--- config.mk ---
export PLATFORM = ihp-sg13g2
export DESIGN_NAME = rr_arb4_reg32
export DESIGN_NICKNAME = d
export VERILOG_FILES = /design/src/rtl/rr_arb4_reg32_pkg.sv /design/src/rtl/rr_arb4_reg32_pri_enc4.sv /design/src/rtl/rr_arb4_reg32.sv
export SDC_FILE = /design/constraint.sdc
export NUM_CORES = 1
export LEC_CHECK = 0
export BUFFER_PORTS_ARGS = -buffer_cell sg13g2_buf_4
export CAP_MARGIN = 20
export CORE_MARGIN = 22
export CORE_UTILIZATION = 50
export CTS_BUF_LIST = sg13g2_buf_8
export CTS_CLUSTER_SIZE = 6
export DETAILED_ROUTE_END_ITERATION = 8
export PLACE_DENSITY_LB_ADDON = 0.3
export SLEW_MARGIN = 10
export SYNTH_ARGS = -nofsm -noshare
export SYNTH_HDL_FRONTEND = slang
export SYNTH_SLANG_ARGS = --single-unit
--- constraint.sdc ---
create_clock -name clk -period 1.59 [get_ports clk]
set_input_delay 0.3975 -clock clk [delete_from_list [all_inputs] [get_ports clk]]
set_output_delay 0.3975 -clock clk [all_outputs]
set_load 0.02 [all_outputs]
--- src/rtl/rr_arb4_reg32_pkg.sv ---
`default_nettype none
// ============================================================================
// rr_arb4_reg32_pkg : shared widths, select encoding and the 32-bit 4:1 mux
// Revision: 1.0
// ============================================================================
package rr_arb4_reg32_pkg;

  localparam int DATA_W  = 32;
  localparam int NUM_REQ = 4;
  localparam int SEL_W   = 2;

  typedef logic [SEL_W-1:0]   sel_t;
  typedef logic [DATA_W-1:0]  word_t;
  typedef logic [NUM_REQ-1:0] req_t;

  // S1:S0 encoding of the operand mux: 00 selects IN0 ... 11 selects IN3
  localparam sel_t SEL_IN0 = 2'b00;
  localparam sel_t SEL_IN1 = 2'b01;
  localparam sel_t SEL_IN2 = 2'b10;
  localparam sel_t SEL_IN3 = 2'b11;

  function automatic word_t mux4(input sel_t sel, input word_t in0, input word_t in1,
                                 input word_t in2, input word_t in3);
    word_t y;
    case (sel)
      SEL_IN0: y = in0;
      SEL_IN1: y = in1;
      SEL_IN2: y = in2;
      default: y = in3;
    endcase
    return y;
  endfunction

  function automatic req_t sel_to_onehot(input sel_t sel);
    req_t oh;
    oh = '0;
    oh[sel] = 1'b1;
    return oh;
  endfunction

endpackage : rr_arb4_reg32_pkg
`default_nettype wire

--- src/rtl/rr_arb4_reg32_pri_enc4.sv ---
`default_nettype none
// ============================================================================
// rr_pri_enc4 : rotating priority encoder, first requester at or after rr_ptr
// Revision: 1.0
// ============================================================================
module rr_pri_enc4
  import rr_arb4_reg32_pkg::*;
(
  input  logic [SEL_W-1:0]   rr_ptr,
  input  logic [NUM_REQ-1:0] req,
  output logic [SEL_W-1:0]   win,
  output logic               any_req
);

  sel_t idx;
  logic found;

  always_comb begin
    win     = '0;
    idx     = '0;
    found   = 1'b0;
    any_req = |req;
    // sel_t arithmetic wraps 3->0 naturally
    for (int k = 0; k < NUM_REQ; k++) begin
      idx = rr_ptr + sel_t'(k);
      if (!found && req[idx]) begin
        win   = idx;
        found = 1'b1;
      end
    end
  end

endmodule : rr_pri_enc4
`default_nettype wire

--- src/rtl/rr_arb4_reg32.sv ---
`default_nettype none
// ============================================================================
// rr_arb4_reg32 : 4-way round-robin arbiter driving the 32-bit operand mux,
//                 captured into a 1-entry valid/ready output register
// Revision: 1.0
// ============================================================================
module rr_arb4_reg32
  import rr_arb4_reg32_pkg::*;
(
  input  logic               clk,
  input  logic               rst,
  input  logic [NUM_REQ-1:0] req,
  input  logic [DATA_W-1:0]  data0,
  input  logic [DATA_W-1:0]  data1,
  input  logic [DATA_W-1:0]  data2,
  input  logic [DATA_W-1:0]  data3,
  output logic [NUM_REQ-1:0] gnt,
  output logic               out_valid,
  output logic [DATA_W-1:0]  out_data,
  output logic [SEL_W-1:0]   out_src,
  input  logic               out_ready
);

  sel_t  rr_ptr;
  sel_t  win;
  logic  any_req;
  logic  load_en;
  logic  grant_ok;
  word_t mux_out;

  rr_pri_enc4 u_pri_enc (
    .rr_ptr  (rr_ptr),
    .req     (req),
    .win     (win),
    .any_req (any_req)
  );

  // Output slot is free when empty or being drained on this same edge
  assign load_en  = ~out_valid | out_ready;
  assign grant_ok = any_req & load_en & ~rst;
  assign gnt      = grant_ok ? sel_to_onehot(win) : '0;
  assign mux_out  = mux4(win, data0, data1, data2, data3);

  always_ff @(posedge clk) begin
    if (rst) begin
      out_valid <= 1'b0;
      out_data  <= '0;
      out_src   <= '0;
      rr_ptr    <= '0;
    end else if (grant_ok) begin
      out_valid <= 1'b1;
      out_data  <= mux_out;
      out_src   <= win;
      rr_ptr    <= win + sel_t'(1);
    end else if (load_en) begin
      out_valid <= 1'b0;
    end
  end

endmodule : rr_arb4_reg32
`default_nettype wire

==> results.cfg, run 1 <==
[status]
status = complete, no violations

[critical_path]
crit_type = in -> out
worstReg2RegStart = rr_ptr[1]
worstPathArrival_ns = 1.17
r2r_slack_ns = 0.14
r2r-end = out_data[26]
startpoint_type = input pin
endpoint_kind = output port
crit_top_cell = buf_4
path_cells = buf_4, nor2b_2, o21ai_1, and3_1, nand2b_2, nor3_2, buf_4
cp.required_ns = 1.19
critPathMaxFanout = 5
rr_worst_depth = 10
crit_slowest_cell = nand2b_2
max_stage_delay_ns = 0.14

[power]
p_per_area_nw_per_um2 = 382
p_seq_frac = 0.445
ir_drop_uv = 8020
swShare = 0.265
clkPwrFrac = 0.198
p_int_mw = 2.51
switchingPower_mw = 0.906
combPwrFrac = 0.357
p_leak_nw = 222

[timing]
fmax_mhz = 637
finalSetupViolCount = 0
fin_crit_sh = 0.988
maxSlewViolCount = 0
setup_ws_ns = 0.0195
min_period_ns = 1.57
tightest_slew_ns = 0.209
setup_tns_ns = 0
drv_fanout = 0
finClkSkew_ns = 0.00380
grt_setup_unrepaired = yes
slew_headroom = 0.917
hold_viol_final = 0

[clocking]
root_buffer = buf_8
insertion_delay_ns = 0.17
cts.reportedPaths.clkPinSlew_ns = 0.03
cts_sinks = 37
ctsHoldBuffers = 0
cts-buffers-inserted = 9
cts_tree = built
htreeDepth = 3
clockBufferDepth = 2

[logic_synthesis]
netlist-cell-type-count = 28
synth_area_sq_um = 5760
synth_mux_area_frac = 0
synth_comb_area_leader = simple AND/OR/NAND/NOR gates
synth_compound_area_frac = 0.249
yosys_warnings = 1
synthFlopType = dfrbpq_1
postSynthAreaPerCell_sq_um = 14.8
ys_seq_area_frac = 0.314
syn_inst = 389
ys_ff_latch = 37
synth_xor_area_frac = 0.00252
netlist.area_leader.share = 0.314
synthTopCellsByArea = dfrbpq_1, nand3b_1, o21ai_1
yosys.area_share.simple = 0.313
synth_area_leader_cell = dfrbpq_1

[floorplan]
fp.dieH_um = 151
rows = 28
nWellTaps = 0
die_area_sq_um = 22900
core_area_sq_um = 11300
die_w_um = 151
initial_utilization = 0.509
pin_count = 174

[cells_and_area]
drive_above_1_share = 0.335
syn2layout_area_growth_pct = 55.3
final_common_cell = buf_4
multiInputGateArea_sq_um = 3290
regArea_sq_um = 1810
nets = 791
final_util = 0.790
n_antenna_cell = 0
mostFrequentLayoutCells = buf_4, buf_1, o21ai_1
final_cells = 657
fillers = 518

[min_path]
min-delay-start = out_valid
holdPathStages = 2
hold_class = reg -> reg
holdPathEnd = out_valid

[place]
preCtsSetupSlack_ns = -0.0714
gp_congestion = 0.605
dpl.cell_count = 641
port_buffers = 173
hpwl_um = 15600

[global_routing]
grt_pass1_wl_um = 27500
grt_usage = 0.106
grt_pass1_vias = 3965
antenna_found_initial = 0
overflow = 0
grt_max_degree = 9

[job]
maxCapViolCount = 0

[route]
routed_via_density = 5.98
num_vias = 3930
dr.first_iter.drc_count = 313
ant_nets = 0
wire_per_inst_um = 27.6
drtPass1Iterations = 4
wl_um = 18100
drc = 0
## cells in the mapped netlist, types with 4 or more instances
master and number:
nor2b_1 6, buf_2 25, o21ai_1 68, nand3b_1 64, and2_1 32, buf_4 6, dfrbpq_1 37, buf_1 7
inv_1 4, buf_8 9, a21oi_1 36, a221oi_1 33, nor3_1 5, nor2_1 5, or3_1 32
## cell type report
cell class,count,area share
Clock buffer,9,0.0237
Timing Repair Buffer,269,0.373
Tie cell,37,0.0300
Clock inverter,3,0.00182
Inverter,4,0.00243
Multi-Input combinational cell,298,0.367
Sequential cell,37,0.202
## flip-flops by register name, indices dropped and copies added (netlist names)
register,cells
out_data,32
out_src,2
rr_ptr,2
out_valid,1
## layer usage
| layer | global-route usage | vias up | wire [um] |
|---|---|---|---|
| Metal4 | 0.00436 | 3 | 881 |
| Metal1 | - | 1971 | - |
| Metal5 | 0 | - | 10 |
| Metal2 | 0.285 | 1813 | 9780 |
| Metal3 | 0.150 | 143 | 7450 |
## logic make-up (layout without fill, tap and decap cells)
family / after synthesis / in the layout
and+or+nand+nor: 159 / 159
AOI/OAI and AO/OA: 138 / 138
buffers and inverters: 53 / 285
DFF: 37 / 37
other: 1 / 37
xor gates and xnor gates: 1 / 1
## worst max-delay path by stage
stage / start / to / slack [ns] / cells past startpoint
3_3_place_gp: req[2] / gnt[2] / 0.01 / 7
6_report: req[0] / gnt[2] / 0.02 / 7
3_5_place_dp: req[2] / out_data[26] / -0.07 / 10
2_1_floorplan: rst / gnt[1] / 0.07 / 6
5_1_grt: req[3] / gnt[3] / -0.02 / 7
4_1_cts: req[2] / gnt[2] / 0.0004 / 7
## what timing repair did
action / CTS / global route
setup buffers: 1 / 3
gates resized for setup: 2 / 3
endpoints found under the setup margin: 3 / 7
hold endpoints to repair: 0 / 0
pin swaps: 0 / 4
## worst max-delay path: cells and delay by family
family                 cells  cell delay [ns]
buffers and inverters      2             0.21
AOI/OAI and AO/OA          1             0.10
and+or+nand+nor            4             0.47
## power by group through the flow
stage	clock, mW	sequential (mW)	combinational, mW
global placement	0	1.52	1.16
floorplan	0	1.59	0.597
global route	0.726	1.53	1.31
CTS	0.691	1.52	1.21
detailed placement	0	1.53	1.20
finish	0.678	1.52	1.22
## per-stage QoR
step                      area, sq um  hold slack, ns  power [mW]
after CTS                        8910           0.315        3.42
after global routing             8950           0.351        3.57
after floorplan                  6030           0.293        2.19
after detailed placement         8660           0.306        2.73
after global placement           8660           0.304        2.69
final                            8950           0.318        3.42
Power figures use the tool's default switching activity.
==> inputs of run 2 (changes only) <==
Settings changed: CORE_UTILIZATION 50 to 44.
==> run 2 against run 1 <==
  * The flow now finishes with violations (setup timing)
  * Register-to-register slack worse by 0.02 ns
  * Non-clock buffer count did not move
  * Fmax decreased by 2.8%
  * Count of clock-buffer cells in the layout is the same
  * Die area increased by 9.6%
  * Via count increased by 1.9%
  * Cell area grew 0.83%
  * Worst setup slack worse by 0.045 ns
==> results.cfg, run 2 (synthesized netlist as in run 1, its figures left out) <==
[critical_path]
cp.required_ns = 1.19
critPathMaxFanout = 4
endpoint_kind = output port
crit_type = in -> out
startpoint_type = input pin
worstPathArrival_ns = 1.22
rr_worst_depth = 9

[place]
gp_congestion = 0.580
port_buffers = 173
hpwl_um = 15800

[floorplan]
die_w_um = 158
pin_count = 174
core_area_sq_um = 13000
initial_utilization = 0.445
fp.dieH_um = 158
rows = 30
nWellTaps = 0
die_area_sq_um = 25100

[timing]
grt_setup_unrepaired = yes
fin_crit_sh = 1.02
finalSetupViolCount = 1
slew_headroom = 0.921
maxSlewViolCount = 0
hold_viol_final = 0
min_period_ns = 1.62
drv_fanout = 0
fmax_mhz = 619
tightest_slew_ns = 0.199
finClkSkew_ns = 0.00425
setup_ws_ns = -0.0258
hold_ws_ns = 0.330

[route]
wl_um = 18600
ant_nets = 0
routed_via_density = 6.09
dr.first_iter.drc_count = 238
wire_per_inst_um = 28.3
drtPass1Iterations = 5
drc = 0
num_vias = 4004

[global_routing]
overflow = 0
grt_usage = 0.0980
grt_pass1_wl_um = 28200
grt_pass1_vias = 3978
antenna_found_initial = 0
grt_max_degree = 9

[power]
power_mw = 3.46
ir_drop_uv = 8040
p_leak_nw = 320
p_per_area_nw_per_um2 = 383

[min_path]
hold_class = reg -> reg
holdPathStages = 2

[clocking]
root_buffer = buf_8
cts_sinks = 37
cts.reportedPaths.clkPinSlew_ns = 0.03
cts_tree = built
htreeDepth = 3
cts-buffers-inserted = 9
clockBufferDepth = 2
insertion_delay_ns = 0.17

[status]
status = finished, violations left
violations = setup timing

[cells_and_area]
mostFrequentLayoutCells = buf_4, o21ai_1, buf_1
largest_register_ffs = 32
fillers = 656
largestRegisters = out_data: 32 flops, out_src: 2 flops, rr_ptr: 2 flops
largest-register = out_data
syn2layout_area_growth_pct = 56.6
nets = 791
n_antenna_cell = 0
drive_above_1_share = 0.339
final_common_cell = buf_4

[job]
maxCapViolCount = 0
## run 2: cell types whose count changed in the layout (fill, tap and decap cells not counted)
cell / previous run / this run
buf_1: 70 / 68
buf_16: 0 / 1
buf_2: 18 / 19
buf_4: 177 / 174
buf_8: 13 / 16
nor3_1: 3 / 2
nor3_2: 2 / 3
## run 2: report_power, final
group	internal (mW)	switching, mW	total (mW)
sequential	1.46	0.0593	1.52
combinational	0.659	0.593	1.25
clock	0.421	0.262	0.683
## run 2: what timing repair did
item,in CTS,in global routing
endpoints found under the hold margin,0,0
pin swaps,0,5
cloned,0,0
hold buffers,0,0
setup buffers,1,7
setup endpoints to repair,1,4
gates resized for setup,1,9
## run 2: worst max-delay path, cell delays in order
cell and delay [ns]:
buf_16 0.06, nor2b_2 0.08, o21ai_1 0.14, nand4_1 0.17, buf_2 0.15, nor3_2 0.09
buf_4 0.12
## run 2: metrics by stage
step | cells | utilization | setup WS (ns) | setup TNS, ns | area, sq um
3_5_place_dp | 637 | 0.669 | -0.0309 | -0.0629 | 8670
6_report | 657 | 0.697 | -0.0258 | -0.0258 | 9030
2_1_floorplan | 425 | - | 0.0675 | 0 | 6030
3_3_place_gp | 637 | 0.669 | 0.00426 | 0 | 8670
5_1_grt | 657 | 0.697 | -0.109 | -0.259 | 9030
4_1_cts | 650 | 0.688 | 0.00939 | 0 | 8910
## run 2: metal layers
layer   vias to the layer above  GRT usage  wire length, um
Metal1                     1969          -                -
Metal2                     1819      0.268             9910
Metal3                      214      0.136             7530
Metal4                        2    0.00504             1150
Metal5                        -          0                2
## run 2: final timing paths
kind | start | end | slack (ns)
hold / removal | out_valid | out_valid | 0.33
setup / recovery | req[2] | gnt[3] | -0.03
setup reg to reg | rr_ptr[0] | out_data[24] | 0.12
hold reg to reg | out_valid | out_valid | 0.33
## run 2: final cells by class
type / instances / area [sq um] / share of cell area
multi-input combinational: 298 / 3290 / 0.365
clock buffer: 9 / 212 / 0.0235
tie: 37 / 269 / 0.0297
timing repair buffer: 269 / 3400 / 0.377
inverter: 4 / 21.8 / 0.00241
sequential: 37 / 1810 / 0.201
clock inverter: 3 / 16.3 / 0.00181
==> inputs of run 3 (changes only) <==
Settings changed: CORE_ASPECT_RATIO set to 0.6, CORE_UTILIZATION 44 to 45, SLEW_MARGIN 10 to not set.
==> run 3 against run 2 <==
  * The run still ends with setup timing unresolved
  * Sequential cell count is the same
  * Wire length shrank 0.30%
  * Fmax decreased by 3.2%
  * Global-route usage is essentially flat
  * Sequential power barely moved
  * First-iteration DRC count fell by 18%
  * Final cell count shrank 0.46%
  * Critical path depth unchanged
  * Power increased by 0.35%
  * Worst setup slack got worse by 0.053 ns
  * Die area decreased by 0.31%
  * Highest routed layer unchanged
==> results.cfg, run 3 (synthesized netlist as in run 1, its figures left out) <==
[clocking]
insertion_delay_ns = 0.17
cts_tree = built
root_buffer = buf_8
cts_sinks = 37
cts-buffers-inserted = 9
ctsHoldBuffers = 0
clockBufferDepth = 2
cts.reportedPaths.clkPinSlew_ns = 0.03
htreeDepth = 3

[critical_path]
path_cells = buf_16, nor2b_2, o21ai_1, nand4_1, buf_4, nor3_2, buf_4
crit_cells = 7
crit_top_cell = buf_4
critPathCapture = gnt[3]
crit_slowest_cell = o21ai_1
worstPathArrival_ns = 1.27
endpoint_kind = output port
worst-path-buf-inv = 3
r2r_slack_ns = 0.14
crit_type = in -> out
rr_worst_depth = 9
r2r-end = out_data[7]
crit_family = simple AND/OR/NAND/NOR gates
critPathMaxFanout = 5
startpoint_type = input pin
worstReg2RegStart = rr_ptr[1]
cp.required_ns = 1.19
max_stage_delay_ns = 0.17
startpoint = req[0]

[power]
ir_drop_uv = 15800
p_leak_nw = 309
p_per_area_nw_per_um2 = 380

[route]
wl_um = 18500
ant_nets = 0
num_vias = 3828
drtPass1Iterations = 4
routed_via_density = 5.85
dr.first_iter.drc_count = 194
wire_per_inst_um = 28.4
drc = 0

[timing]
hold_viol_final = 0
grt_setup_unrepaired = yes
setup_tns_ns = -0.142
min_period_ns = 1.67
tightest_slew_ns = 0.201
finClkSkew_ns = 0.00241
maxSlewViolCount = 0
drv_fanout = 0
setup_ws_ns = -0.0793
slew_headroom = 0.920
fin_crit_sh = 1.05
fmax_mhz = 599
finalSetupViolCount = 3

[cells_and_area]
final_util = 0.719
largestRegisters = out_data: 32 flops, out_src: 2 flops, rr_ptr: 2 flops
largest_register_ffs = 32
mostFrequentLayoutCells = buf_4, o21ai_1, nand3b_1
drive_above_1_share = 0.352
nets = 788
largest-register = out_data
final_cells = 654
syn2layout_area_growth_pct = 58.3
n_antenna_cell = 0
final_common_cell = buf_4

[floorplan]
initial_utilization = 0.454
rows = 23
die_w_um = 190
nWellTaps = 0
pin_count = 174
fp.dieH_um = 132
die_area_sq_um = 25000
core_area_sq_um = 12700

[status]
status = finished, violations left
violations = setup timing

[min_path]
hold_class = reg -> reg
min-delay-start = out_valid

[place]
preCtsSetupSlack_ns = -0.0960
hpwl_um = 15800
dpl.cell_count = 633
gp_congestion = 0.627
port_buffers = 173

[global_routing]
grt_max_degree = 9
grt_usage = 0.0980
grt_pass1_vias = 4097
overflow = 0
grt_pass1_wl_um = 28000
antenna_found_initial = 0

[job]
maxCapViolCount = 0
==> run 3: cell types whose count changed in the layout (fill, tap and decap cells not counted) <==
| cell | change |
|---|---|
| buf_2 | +2 |
| buf_16 | +1 |
| buf_1 | -9 |
| buf_4 | -3 |
| nor2_2 | +1 |
| nor2_1 | -1 |
| buf_8 | +6 |
==> run 3: power by group <==
group	switching (mW)	internal, mW
Combinational	0.597	0.669
Sequential	0.0620	1.46
Clock	0.257	0.421
Total	0.916	2.55
==> run 3: metal layers <==
metal / GRT usage / vias to the layer above / wire length [um]
Metal5: 0 / - / 11
Metal4: 0 / 2 / 570
Metal3: 0.179 / 104 / 9550
Metal2: 0.217 / 1755 / 8410
Metal1: - / 1967 / -
==> run 3: worst min path at each step <==
stage,cells after the start,slack (ns),to
floorplan,2,0.29,rr_ptr[0]
global placement,2,0.31,rr_ptr[0]
detailed placement,2,0.31,out_valid
CTS,2,0.33,out_valid
global route,2,0.35,out_valid
finish,2,0.33,out_valid
==> run 3: area by class of cell <==
cell class | count | area [sq um]
clock buffers | 9 | 212
clock inverters | 3 | 16.3
fillers | 590 | 3560
inverters | 4 | 21.8
multi-input cells | 298 | 3300
flip-flops and latches | 37 | 1810
tie cells | 37 | 269
repair buffers | 266 | 3500
==> run 3: timing repair <==
action / 4_1_cts / 5_1_grt
endpoints found under the setup margin: 3 / 8
resized for setup: 5 / 8
setup buffers: 2 / 7
pin swaps: 2 / 7
==> run 3: per-stage QoR <==
stage	hold WS, ns	total power, mW	instance area [sq um]
2_1_floorplan	0.293	2.19	6030
5_1_grt	0.350	3.62	9130
4_1_cts	0.331	3.46	8980
6_report	0.330	3.47	9130
3_5_place_dp	0.314	2.76	8700
3_3_place_gp	0.312	2.73	8700
==> run 3: worst reg2reg max path, stage delays in order (launching register included) <==
cell      delay (ns)
dfrbpq_1        0.25
nand2_1         0.08
a221oi_1        0.19
buf_2           0.14
buf_8           0.08
buf_2           0.10
buf_1           0.13
o21ai_1         0.09
a221oi_1        0.16
or3_1           0.11
